--- src/rtl/pp_block_buffer.sv ---
// Ping-pong block buffer: streaming writer fills one bank while the consumer reads the other.
// Define PPB_ADDR_CHECK_EN to build the out-of-range read guard and the sticky err flag.
module pp_block_buffer #(
    parameter int DATA_W    = 1,
    parameter int BLOCK_LEN = 192,
    parameter int ADDR_W    = 9
) (
    input  logic              clk,
    input  logic              reset,
    input  logic              in_valid,
    input  logic [DATA_W-1:0] in_data,
    output logic              in_ready,
    output logic              blk_avail,
    input  logic              rd_en,
    input  logic [ADDR_W-1:0] rd_addr,
    output logic [DATA_W-1:0] rd_data,
    output logic              rd_valid,
    input  logic              blk_release,
    output logic              err
);

    localparam int CNT_W = (BLOCK_LEN > 2) ? $clog2(BLOCK_LEN) : 1;
    localparam logic [CNT_W-1:0] LAST_IDX = CNT_W'(BLOCK_LEN - 1);

    logic [DATA_W-1:0] mem0 [BLOCK_LEN];
    logic [DATA_W-1:0] mem1 [BLOCK_LEN];

    // state bit per bank: 1 = FULL, 0 = EMPTY
    logic [1:0]        state_q, state_d;
    logic              wr_bank_q, wr_bank_d;
    logic              rd_bank_q, rd_bank_d;
    logic [CNT_W-1:0]  wr_cnt_q, wr_cnt_d;
    logic [DATA_W-1:0] rd_data_q, rd_data_d;
    logic              rd_valid_q, rd_valid_d;

    logic              accept;
    logic              rd_ok;
    logic              rel_ok;
    logic [CNT_W-1:0]  rd_idx;
    logic [DATA_W-1:0] rd_word;

    assign in_ready  = ~state_q[wr_bank_q];
    assign blk_avail = state_q[rd_bank_q];
    assign accept    = in_valid && in_ready;
    assign rd_ok     = rd_en && blk_avail;
    assign rel_ok    = blk_release && blk_avail;
    assign rd_idx    = CNT_W'(rd_addr);
    assign rd_word   = rd_bank_q ? mem1[rd_idx] : mem0[rd_idx];

`ifdef PPB_ADDR_CHECK_EN
    logic err_q, err_d;
    logic addr_bad;
    assign addr_bad = (ADDR_W+1)'(rd_addr) >= (ADDR_W+1)'(BLOCK_LEN);
    assign err      = err_q;
`else
    assign err      = 1'b0;
`endif

    always_comb begin
        state_d    = state_q;
        wr_bank_d  = wr_bank_q;
        wr_cnt_d   = wr_cnt_q;
        rd_bank_d  = rd_bank_q;
        rd_data_d  = rd_data_q;
        rd_valid_d = rd_ok;
        if (accept) begin
            if (wr_cnt_q == LAST_IDX) begin
                state_d[wr_bank_q] = 1'b1;
                wr_cnt_d           = '0;
                wr_bank_d          = ~wr_bank_q;
            end else begin
                wr_cnt_d = wr_cnt_q + CNT_W'(1);
            end
        end
        // write bank is never FULL, so this never collides with the completion above
        if (rel_ok) begin
            state_d[rd_bank_q] = 1'b0;
            rd_bank_d          = ~rd_bank_q;
        end
        if (rd_ok) begin
            rd_data_d = rd_word;
        end
`ifdef PPB_ADDR_CHECK_EN
        err_d = err_q;
        if (rd_ok && addr_bad) begin
            rd_data_d = '0;
            err_d     = 1'b1;
        end
        if ((rd_en || blk_release) && !blk_avail) begin
            err_d = 1'b1;
        end
`endif
    end

    always_ff @(posedge clk) begin
        if (reset) begin
            state_q    <= '0;
            wr_bank_q  <= 1'b0;
            rd_bank_q  <= 1'b0;
            wr_cnt_q   <= '0;
            rd_data_q  <= '0;
            rd_valid_q <= 1'b0;
        end else begin
            state_q    <= state_d;
            wr_bank_q  <= wr_bank_d;
            rd_bank_q  <= rd_bank_d;
            wr_cnt_q   <= wr_cnt_d;
            rd_data_q  <= rd_data_d;
            rd_valid_q <= rd_valid_d;
        end
    end

`ifdef PPB_ADDR_CHECK_EN
    always_ff @(posedge clk) begin
        if (reset) begin
            err_q <= 1'b0;
        end else begin
            err_q <= err_d;
        end
    end
`endif

    // storage is deliberately left uncleared by reset
    always_ff @(posedge clk) begin
        if (accept && !reset) begin
            if (wr_bank_q) begin
                mem1[wr_cnt_q] <= in_data;
            end else begin
                mem0[wr_cnt_q] <= in_data;
            end
        end
    end

    assign rd_data  = rd_data_q;
    assign rd_valid = rd_valid_q;

endmodule

--- config.mk ---
export PLATFORM = asap7
export DESIGN_NAME = pp_block_buffer
export DESIGN_NICKNAME = d
export VERILOG_FILES = /design/src/rtl/pp_block_buffer.sv
export SDC_FILE = /design/constraint.sdc
export NUM_CORES = 1
export LEC_CHECK = 0
export ABC_AREA = 0
export BUFFER_PORTS_ARGS = -buffer_cell BUFx2_ASAP7_75t_R
export CAP_MARGIN = 5
export CORE_MARGIN = 0.75
export CORE_UTILIZATION = 30
export CORNER = WC
export DETAILED_ROUTE_END_ITERATION = 6
export HOLD_SLACK_MARGIN = 10.0
export SKIP_LAST_GASP = 1
export SLEW_MARGIN = 20
export SYNTH_ARGS = -nofsm -noshare
export SYNTH_HDL_FRONTEND = slang
export SYNTH_SLANG_ARGS = --single-unit
--- constraint.sdc ---
# times in ps, capacitances in fF
create_clock -name clk -period 607 [get_ports clk]
set_clock_uncertainty 15 [all_clocks]
set_input_delay 60.7 -clock clk [delete_from_list [all_inputs] [get_ports clk]]
set_output_delay 60.7 -clock clk [all_outputs]
set_load 1 [all_outputs]
==> impl_metrics.ini, run 1 <==
[job]
max-cap-violations = 0

[logic_synthesis]
yosys-top-cells-area = DFFHQNx1 36%, AND3x1 11%, AOI21x1 11%, OR2x2 10%, BUFx2 5.8%
ys_ff_latch = 398
synth_comb_area_leader = simple AND/OR/NAND/NOR gates
synth_cell_types = 35
synth_area_um2 = 318.5
synth_compound_area_share_pct = 24.60
synth_xor_area_share_pct = 0.1007
synth-main-ff-cell = DFFHQNx1
syn_area_per_cell_um2 = 0.1234
synth_top_cell_by_area = DFFHQNx1
ys_warn_count = 1
async_reset_ff_share_pct = 0
syn_inst = 2581
yosys.area_share.adder_pct = 0
syn_nets = 2596
yosys.area_share.simple_pct = 30.86
ys_top_cells_by_count = 414 x AND3x1, 398 x DFFHQNx1, 367 x OR2x2, 306 x AOI21x1, 253 x BUFx2
synth.top_cell.area_share_pct = 36.44
yosysMostFrequentCell = AND3x1
ys_seq_area_share_pct = 36.44

[sta]
finalCritPeriodShare_pct = 90.73
fmax_ghz = 1.816
setup_viol = 0
hold_viol_final = 0
tightest_slew_ps = 210.3
maxSlewViolCount = 0
rsz0062_at_grt = false
fin_crit_ps = 550.7
slew_headroom_pct = 34.28
tns_ps = 0
hold_ws_ps = 17.76
layout_setup_ws_ps = 56.29

[worst_setup_path]
cp-endpoint = state_q[1]
critPathTopFamily = simple AND/OR/NAND/NOR gates
crit_path_end_kind = register
cp-start-kind = register
critPathRequiredTime_ps = 712
r2r_slack_ps = 56
crit_type = reg -> reg
worstPathArrival_ps = 656
crit_path_max_fanout = 9
worstPathCellList = INVx1 -> AO21x1 -> NAND2x1 -> OR5x1 -> OR5x1 -> AO221x1 -> BUFx2 -> INVx1
worstSetupStartpoint = wr_bank_q
rr_worst_depth = 8
r2r-end = state_q[1]
r2r_start = wr_bank_q
critPathSlowestCell = OR5x1
cp.buffers_inverters = 3
slowest_delay_ps = 113
cp_num_cells = 8

[placement]
post-dp-hpwl_mm = 4.402
pre_cts_slack_ps = 13.14
io_buffer_count = 17
placed_cell_area_um2 = 320.6
place_congestion = 0.5467

[finish]
stdcell_area_um2 = 332.2
nets = 2496
drive_gt1_share_pct = 31.85
syn2layout_area_growth_pct = 4.312
diodes = 0

[status]
outcome = complete, no violations

[die]
io_pins = 20
fp.dieH_um = 34.08
core_area_mm2 = 0.001055
initial_core_util_pct = 30.19
die_area_mm2 = 0.001162
die_x_um = 34.08
num_rows = 120

[power_and_ir_drop]
p_per_area_mw_per_mm2 = 3670
pwr-share-comb_pct = 8.8
switching_share_pct = 23.88
p_int_uw = 923.8
clkPwrFrac_pct = 40.2
switchingPower_uw = 291.2
power.leakage_nw = 4259
vdd_drop_max_uv = 1511
seq_power_share_pct = 50.9

[route]
drc_errors = 0
vias = 22034
drt_iter0_markers = 587
antenna_left = 0
wl_mm = 7.236
drt-vias-per-instance = 7.869
firstDrtPassIters = 5
wl_per_cell_um = 2.584

[global_routing]
grt_max_degree = 96
grtUsagem2_pct = 19.09
track_usage_pct = 7.303
grt_overflow = 0
busiest_layer = M2
grt_pass1_vias = 18451
use_m4_pct = 0.7323
grtUsagem3_pct = 14.75
grt_pass1_wl_mm = 10.75

[worst_hold_path]
hold_depth = 3
hp-class = in -> reg

[clocking]
htree_levels = 1
clockRootBuffer = BUFx8
clockBufferDepth = 3
cts_tree = done
clk_latency_ps = 140
cts_setup_buffers = 0
cts_resized = 0
postCtsHoldBufs = 15
cts_sinks = 398
numCtsBuffers = 24
clkTransAtPathRegs_ps = 25
worst min-delay path by stage:
stage	slack [ps]	to	from
global route	17	mem1[112]	in_data
global placement	66	wr_cnt_q[6]	wr_cnt_q[6]
finish	18	mem1[112]	in_data
CTS	11	mem1[112]	in_data
detailed placement	67	wr_cnt_q[6]	wr_cnt_q[6]
floorplan	47	rd_bank_q	blk_release
sequential cells by signal, indices dropped and copies added, names as in the netlist:
name       flops
rd_bank_q      1
wr_cnt_q       8
rd_data        1
mem1         192
state_q        2
rd_valid       1
mem0         192
wr_bank_q      1
layout make-up:
type                       count  area (um^2)
timing repair buffer         154        15.31
sequential                   398        116.1
fill                        4681        722.8
inverter                     102        4.593
clock inverter                 7       0.8165
tap                          301        8.777
clock buffer                  37        9.667
tie                            1      0.04374
multi-input combinational   1800        176.9
power groups by stage:
stage | clock, mW | combinational (mW) | sequential (mW)
after CTS | 0.495 | 0.108 | 0.621
after detailed placement | 0 | 0.107 | 0.641
after global placement | 0 | 0.107 | 0.641
after global routing | 0.511 | 0.113 | 0.620
final | 0.491 | 0.108 | 0.621
after floorplan | 0 | 0.0877 | 0.640
cell families after synthesis:
group,count (synthesis)
compound gates,680
xor+xnor,2
buf+inv,382
flops,398
other cells,1
simple gates,1118
layer usage:
layer | wire [um] | vias to the layer above
M1 | - | 8594
M6 | 6 | 0
M5 | 82 | 2
M2 | 3102 | 12380
M4 | 522 | 64
M7 | 0 | -
M3 | 3522 | 994
cell usage in the layout (no fill, tap or decap), types with 3 or more instances in the layout:
master	instances
OR2x2	367
AO32x1	9
AND3x1	414
AO21x1	135
AOI211x1	24
OA211x2	118
INVx3	5
AND2x2	77
OR3x1	18
AO221x1	15
BUFx2	71
BUFx10	3
AOI21x1	306
BUFx16f	22
NOR2x1	9
BUFx6f	32
AO33x2	6
BUFx5	26
DFFHQNx1	398
OA21x2	12
OA33x2	5
NAND2x1	204
OR5x1	4
OAI21x1	38
BUFx3	28
BUFx8	5
AND4x1	9
INVx1	99
OA221x2	5
OR4x1	16
through the flow:
stage	util (%)	instances	power, mW
CTS	31.49	2800	1.224
floorplan	-	2581	0.7280
detailed placement	30.39	2741	0.7485
finish	31.49	2800	1.219
global placement	30.39	2741	0.7484
global route	31.49	2800	1.245
worst register-to-register path, delay by kind of cell, from the launching register on:
kind,cells,stage delay (ps)
buffers and inverters,3,89
and+or+nand+nor,3,229
DFF,1,98
AOI/OAI and AO/OA,2,105
No activity file was read; power rests on OpenSTA's default activity.
==> inputs of run 2 (changes only) <==
--- a/config.mk
+++ b/config.mk
@@ -11,6 +11,7 @@
 export CORE_MARGIN = 0.75
 export CORE_UTILIZATION = 30
 export CORNER = WC
+export CTS_BUF_LIST = BUFx4_ASAP7_75t_R BUFx8_ASAP7_75t_R
 export DETAILED_ROUTE_END_ITERATION = 6
 export HOLD_SLACK_MARGIN = 10.0
 export SKIP_LAST_GASP = 1
==> impl_metrics.ini, run 2 (synthesis gave the netlist of run 1 again) <==
[sta]
hold_viol_final = 0
tns_ps = 0
fmax_ghz = 1.815
rsz0062_at_grt = false
tightest_slew_ps = 209.8
setup_viol = 0
finalCritPeriodShare_pct = 90.79
maxSlewViolCount = 0
slew_headroom_pct = 34.43
fin_crit_ps = 551.1

[job]
max-cap-violations = 0

[global_routing]
grt_overflow = 0
grt_max_degree = 96
track_usage_pct = 7.416
grt_pass1_wl_mm = 10.85
grt_pass1_vias = 18641

[finish]
syn2layout_area_growth_pct = 5.242
fin_cells = 2841
mostFrequentLayoutCells = 414 x AND3x1, 398 x DFFHQNx1, 367 x OR2x2
reg_top3 = mem0 (192), mem1 (192), wr_cnt_q (8)
nets = 2520
drive_gt1_share_pct = 32.95
stdcell_area_um2 = 335.2
diodes = 0
layout_commonest_cell = AND3x1
multi_input_area_um2 = 176.9
register_area_um2 = 116.1
final_util_pct = 31.77
n_fill_cell = 4726

[power_and_ir_drop]
seq_power_share_pct = 48.6
pwr-share-comb_pct = 8.4
total_power_mw = 1.279
p_int_uw = 984.9
switchingPower_uw = 289.9
switching_share_pct = 22.66
power.leakage_nw = 4291
vdd_drop_max_uv = 1523
clkPwrFrac_pct = 43.0
p_per_area_mw_per_mm2 = 3816

[placement]
place_congestion = 0.5467
io_buffer_count = 17
post-dp-hpwl_mm = 4.402
place_inst = 2741
placed_cell_area_um2 = 320.6

[route]
wl_per_cell_um = 2.572
drt_iter0_markers = 548
wl_m3_mm = 3.511
wl_mm = 7.306
firstDrtPassIters = 5
drt-vias-per-instance = 7.807
wl_m2_mm = 3.121
wl_m4_um = 554
drc_errors = 0
antenna_left = 0
vias = 22179

[worst_setup_path]
cp-start-kind = register
worstPathCellList = INVx1 -> AO21x1 -> NAND2x1 -> OR5x1 -> OR5x1 -> AO221x1 -> BUFx2 -> INVx1
crit_path_end_kind = register
r2r-end = state_q[1]
crit_type = reg -> reg
r2r_slack_ps = 56
critPathSlowestCell = OR5x1
critPathRequiredTime_ps = 705
r2r_start = wr_bank_q
rr_worst_depth = 8
slowest_delay_ps = 114
worstPathArrival_ps = 649
crit_path_max_fanout = 9

[status]
outcome = complete, no violations

[worst_hold_path]
holdCritStartpoint = blk_release
hp-class = in -> reg
hold_path_end = rd_bank_q
hold_depth = 5

[clocking]
cts_tree = done
cts_sinks = 398
cts_setup_buffers = 0
cts_resized = 0
clockBufferDepth = 3
postCtsHoldBufs = 13
htree_levels = 2
clockRootBuffer = BUFx8
clkTransAtPathRegs_ps = 23
clk_latency_ps = 129
numCtsBuffers = 50

[die]
fp.dieH_um = 34.08
die_area_mm2 = 0.001162
core_area_mm2 = 0.001055
initial_core_util_pct = 30.19
num_rows = 120
die_x_um = 34.08
io_pins = 20
-- run 2: changes by cell type in the layout (fill, tap and decap cells not counted), moves of 2 or more --
cell / previous run / this run
BUFx10: 3 / 0
BUFx16f: 22 / 0
BUFx2: 71 / 64
BUFx24: 2 / 0
BUFx4: 0 / 17
BUFx4f: 2 / 0
BUFx8: 5 / 68
INVx3: 5 / 1
INVx4: 1 / 3
-- run 2: critical path, delay by kind of cell, from the launching register on --
kind,cells,cell delay [ps]
and+or+nand+nor,3,227
AOI/OAI and AO/OA,2,105
DFF,1,97
buffers and inverters,3,88
-- run 2: power groups by stage --
| stage | logic, mW | clock network (mW) | registers [mW] |
|---|---|---|---|
| finish | 0.108 | 0.550 | 0.621 |
| global route | 0.113 | 0.578 | 0.621 |
| CTS | 0.108 | 0.555 | 0.621 |
| detailed placement | 0.107 | 0 | 0.641 |
| global placement | 0.107 | 0 | 0.641 |
| floorplan | 0.0877 | 0 | 0.640 |
-- run 2: layout make-up --
class	count	share of cell area [%]
clock buffers	83	3.963
clock inverters	4	0.09135
inverters	102	1.370
multi-input cells	1800	52.79
flip-flops and latches	398	34.63
well taps	301	2.619
tie cells	1	0.01305
repair buffers	152	4.524
-- run 2: how the worst max path moves through the flow --
stage / from / cells past startpoint / slack [ps] / endpoint
floorplan: wr_bank_q / 12 / 66 / state_q[0]
global placement: rd_addr[0] / 10 / 15 / rd_data
detailed placement: rd_addr[0] / 10 / 13 / rd_data
CTS: wr_bank_q / 8 / 67 / state_q[1]
global route: wr_bank_q / 8 / 47 / state_q[1]
finish: wr_bank_q / 8 / 56 / state_q[1]
-- run 2: stage by stage --
step / worst slack (ps) / hold slack, ps
after floorplan: 65.62 / 47.38
after global placement: 14.61 / 65.81
after detailed placement: 13.14 / 66.82
after CTS: 67.04 / 12.55
after global routing: 46.71 / 14.61
final: 55.93 / 21.33
-- run 2: routing by layer --
metal | track usage (%) | share of wire (%) | up-vias
M5 | 1.028 | 1.6 | 0
M4 | 1.163 | 7.6 | 98
M6 | 0 | 0 | 0
M2 | 19.10 | 43 | 12416
M1 | - | - | 8659
M3 | 14.71 | 48 | 1006
M7 | 0 | 0 | -
==> inputs of run 3 (changes only) <==
--- a/config.mk
+++ b/config.mk
@@ -6,13 +6,14 @@
 export NUM_CORES = 1
 export LEC_CHECK = 0
 export ABC_AREA = 0
-export BUFFER_PORTS_ARGS = -buffer_cell BUFx2_ASAP7_75t_R
 export CAP_MARGIN = 5
 export CORE_MARGIN = 0.75
 export CORE_UTILIZATION = 30
 export CORNER = WC
 export CTS_BUF_LIST = BUFx4_ASAP7_75t_R BUFx8_ASAP7_75t_R
 export DETAILED_ROUTE_END_ITERATION = 6
+export DONT_BUFFER_PORTS = 1
+export GPL_ROUTABILITY_DRIVEN = 0
 export HOLD_SLACK_MARGIN = 10.0
 export SKIP_LAST_GASP = 1
 export SLEW_MARGIN = 20
==> impl_metrics.ini, run 3 (synthesis gave the netlist of run 1 again) <==
[route]
wl_m2_mm = 3.108
drt-vias-per-instance = 7.658
drc_errors = 0
wl_per_cell_um = 2.467
vias = 22737
wl_mm = 7.325
wl_m4_um = 546
firstDrtPassIters = 4
wl_m3_mm = 3.534
antenna_left = 0
drt_iter0_markers = 496

[finish]
mostFrequentLayoutCells = 414 x AND3x1, 398 x DFFHQNx1, 367 x OR2x2
final_util_pct = 32.51
reg_top3 = mem0 (192), mem1 (192), wr_cnt_q (8)
layout_commonest_cell = AND3x1
drive_gt1_share_pct = 36.17
diodes = 0
syn2layout_area_growth_pct = 7.705
nets = 2649

[die]
num_rows = 120
fp.dieH_um = 34.08
initial_core_util_pct = 30.19
core_area_mm2 = 0.001055
io_pins = 20
die_x_um = 34.08
die_area_mm2 = 0.001162

[sta]
finalCritPeriodShare_pct = 94.74
setup_viol = 0
fin_crit_ps = 575.0
fmax_ghz = 1.739
slew_headroom_pct = 22.22
tightest_slew_ps = 248.9
maxSlewViolCount = 0
rsz0062_at_grt = false
tns_ps = 0
hold_viol_final = 0

[clocking]
cts_tree = done
clockRootBuffer = BUFx8
htree_levels = 2
clkTransAtPathRegs_ps = 22
clockBufferDepth = 3
clk_latency_ps = 125
numCtsBuffers = 50
cts_sinks = 398

[placement]
post-dp-hpwl_mm = 3.930
io_buffer_count = 0

[worst_setup_path]
critPathRequiredTime_ps = 700
worstPathArrival_ps = 668
crit_path_end_kind = register
cp-start-kind = register
r2r_slack_ps = 32
crit_type = reg -> reg
crit_path_max_fanout = 9

[power_and_ir_drop]
p_per_area_mw_per_mm2 = 3630
power.leakage_nw = 4518
total_power_mw = 1.245
vdd_drop_max_uv = 1275

[global_routing]
track_usage_pct = 7.460
grt_pass1_wl_mm = 11.01
grt_pass1_vias = 19741
grt_max_degree = 298
grt_overflow = 0

[status]
outcome = complete, no violations

[job]
max-cap-violations = 0

[worst_hold_path]
hp-class = in -> reg
-- run 3: cell count changes in the layout (fill, tap and decap cells not counted), moves of 2 or more --
cell and delta:
INVx4 -2, BUFx3 +3, BUFx5 -13, INVx2 +3
INVx3 +3, BUFx2 +159, BUFx8 -5, BUFx24 +3
BUFx6f -23
-- run 3: cell type report --
type,instances,area (um^2)
clock buffer,78,12.48
clock inverter,8,0.5249
fill,4833,712.0
inverter,102,4.578
multi-input combinational,1800,176.9
sequential,398,116.1
tap,301,8.777
tie,1,0.04374
timing repair buffer,281,23.61
-- run 3: power breakdown --
part,internal [mW],total (mW),switching [mW]
clock,0.308,0.531,0.222
sequential,0.617,0.621,0.00275
combinational,0.0388,0.0934,0.0516
-- run 3: path summary, 6_finish.rpt --
kind / start / depth (start not counted) / end
setup / recovery: wr_bank_q / 9 / state_q[1]
setup reg to reg: wr_bank_q / 9 / state_q[1]
hold / removal: blk_release / 5 / rd_bank_q
hold reg to reg: wr_cnt_q[6] / 1 / wr_cnt_q[6]
-- run 3: routing by layer --
metal	global-route usage, %	part of all wire [%]	vias up
M1	-	-	8916
M2	18.64	42	12811
M4	1.299	7.5	97
M3	15.07	48	913
M6	0	0	0
M7	0	0	-
M5	1.165	1.9	0
-- run 3: timing repair --
action | CTS | global route
hold buffers | 204 | 1
endpoints found under the hold margin | 398 | 26
setup buffers | 0 | 0
-- run 3: worst max-delay path, cell delays in order, from the launching register on --
cell and delay, ps:
DFFHQNx1 97, INVx1 44, AO21x1 53, NAND2x1 23, OR5x1 114, OR5x1 92
AO221x1 50, BUFx2 30, INVx1 12, BUFx2 25
-- run 3: per-stage QoR --
step | area [um^2] | hold WS [ps] | setup slack [ps] | cells
detailed placement | 313.4 | 41.44 | 31.91 | 2675
finish | 343.0 | 18.56 | 31.96 | 2969
floorplan | 318.5 | 47.38 | 65.62 | 2581
global placement | 313.4 | 41.94 | 34.06 | 2675
CTS | 341.5 | 11.71 | 34.62 | 2965
global route | 343.0 | 11.74 | 9.769 | 2969
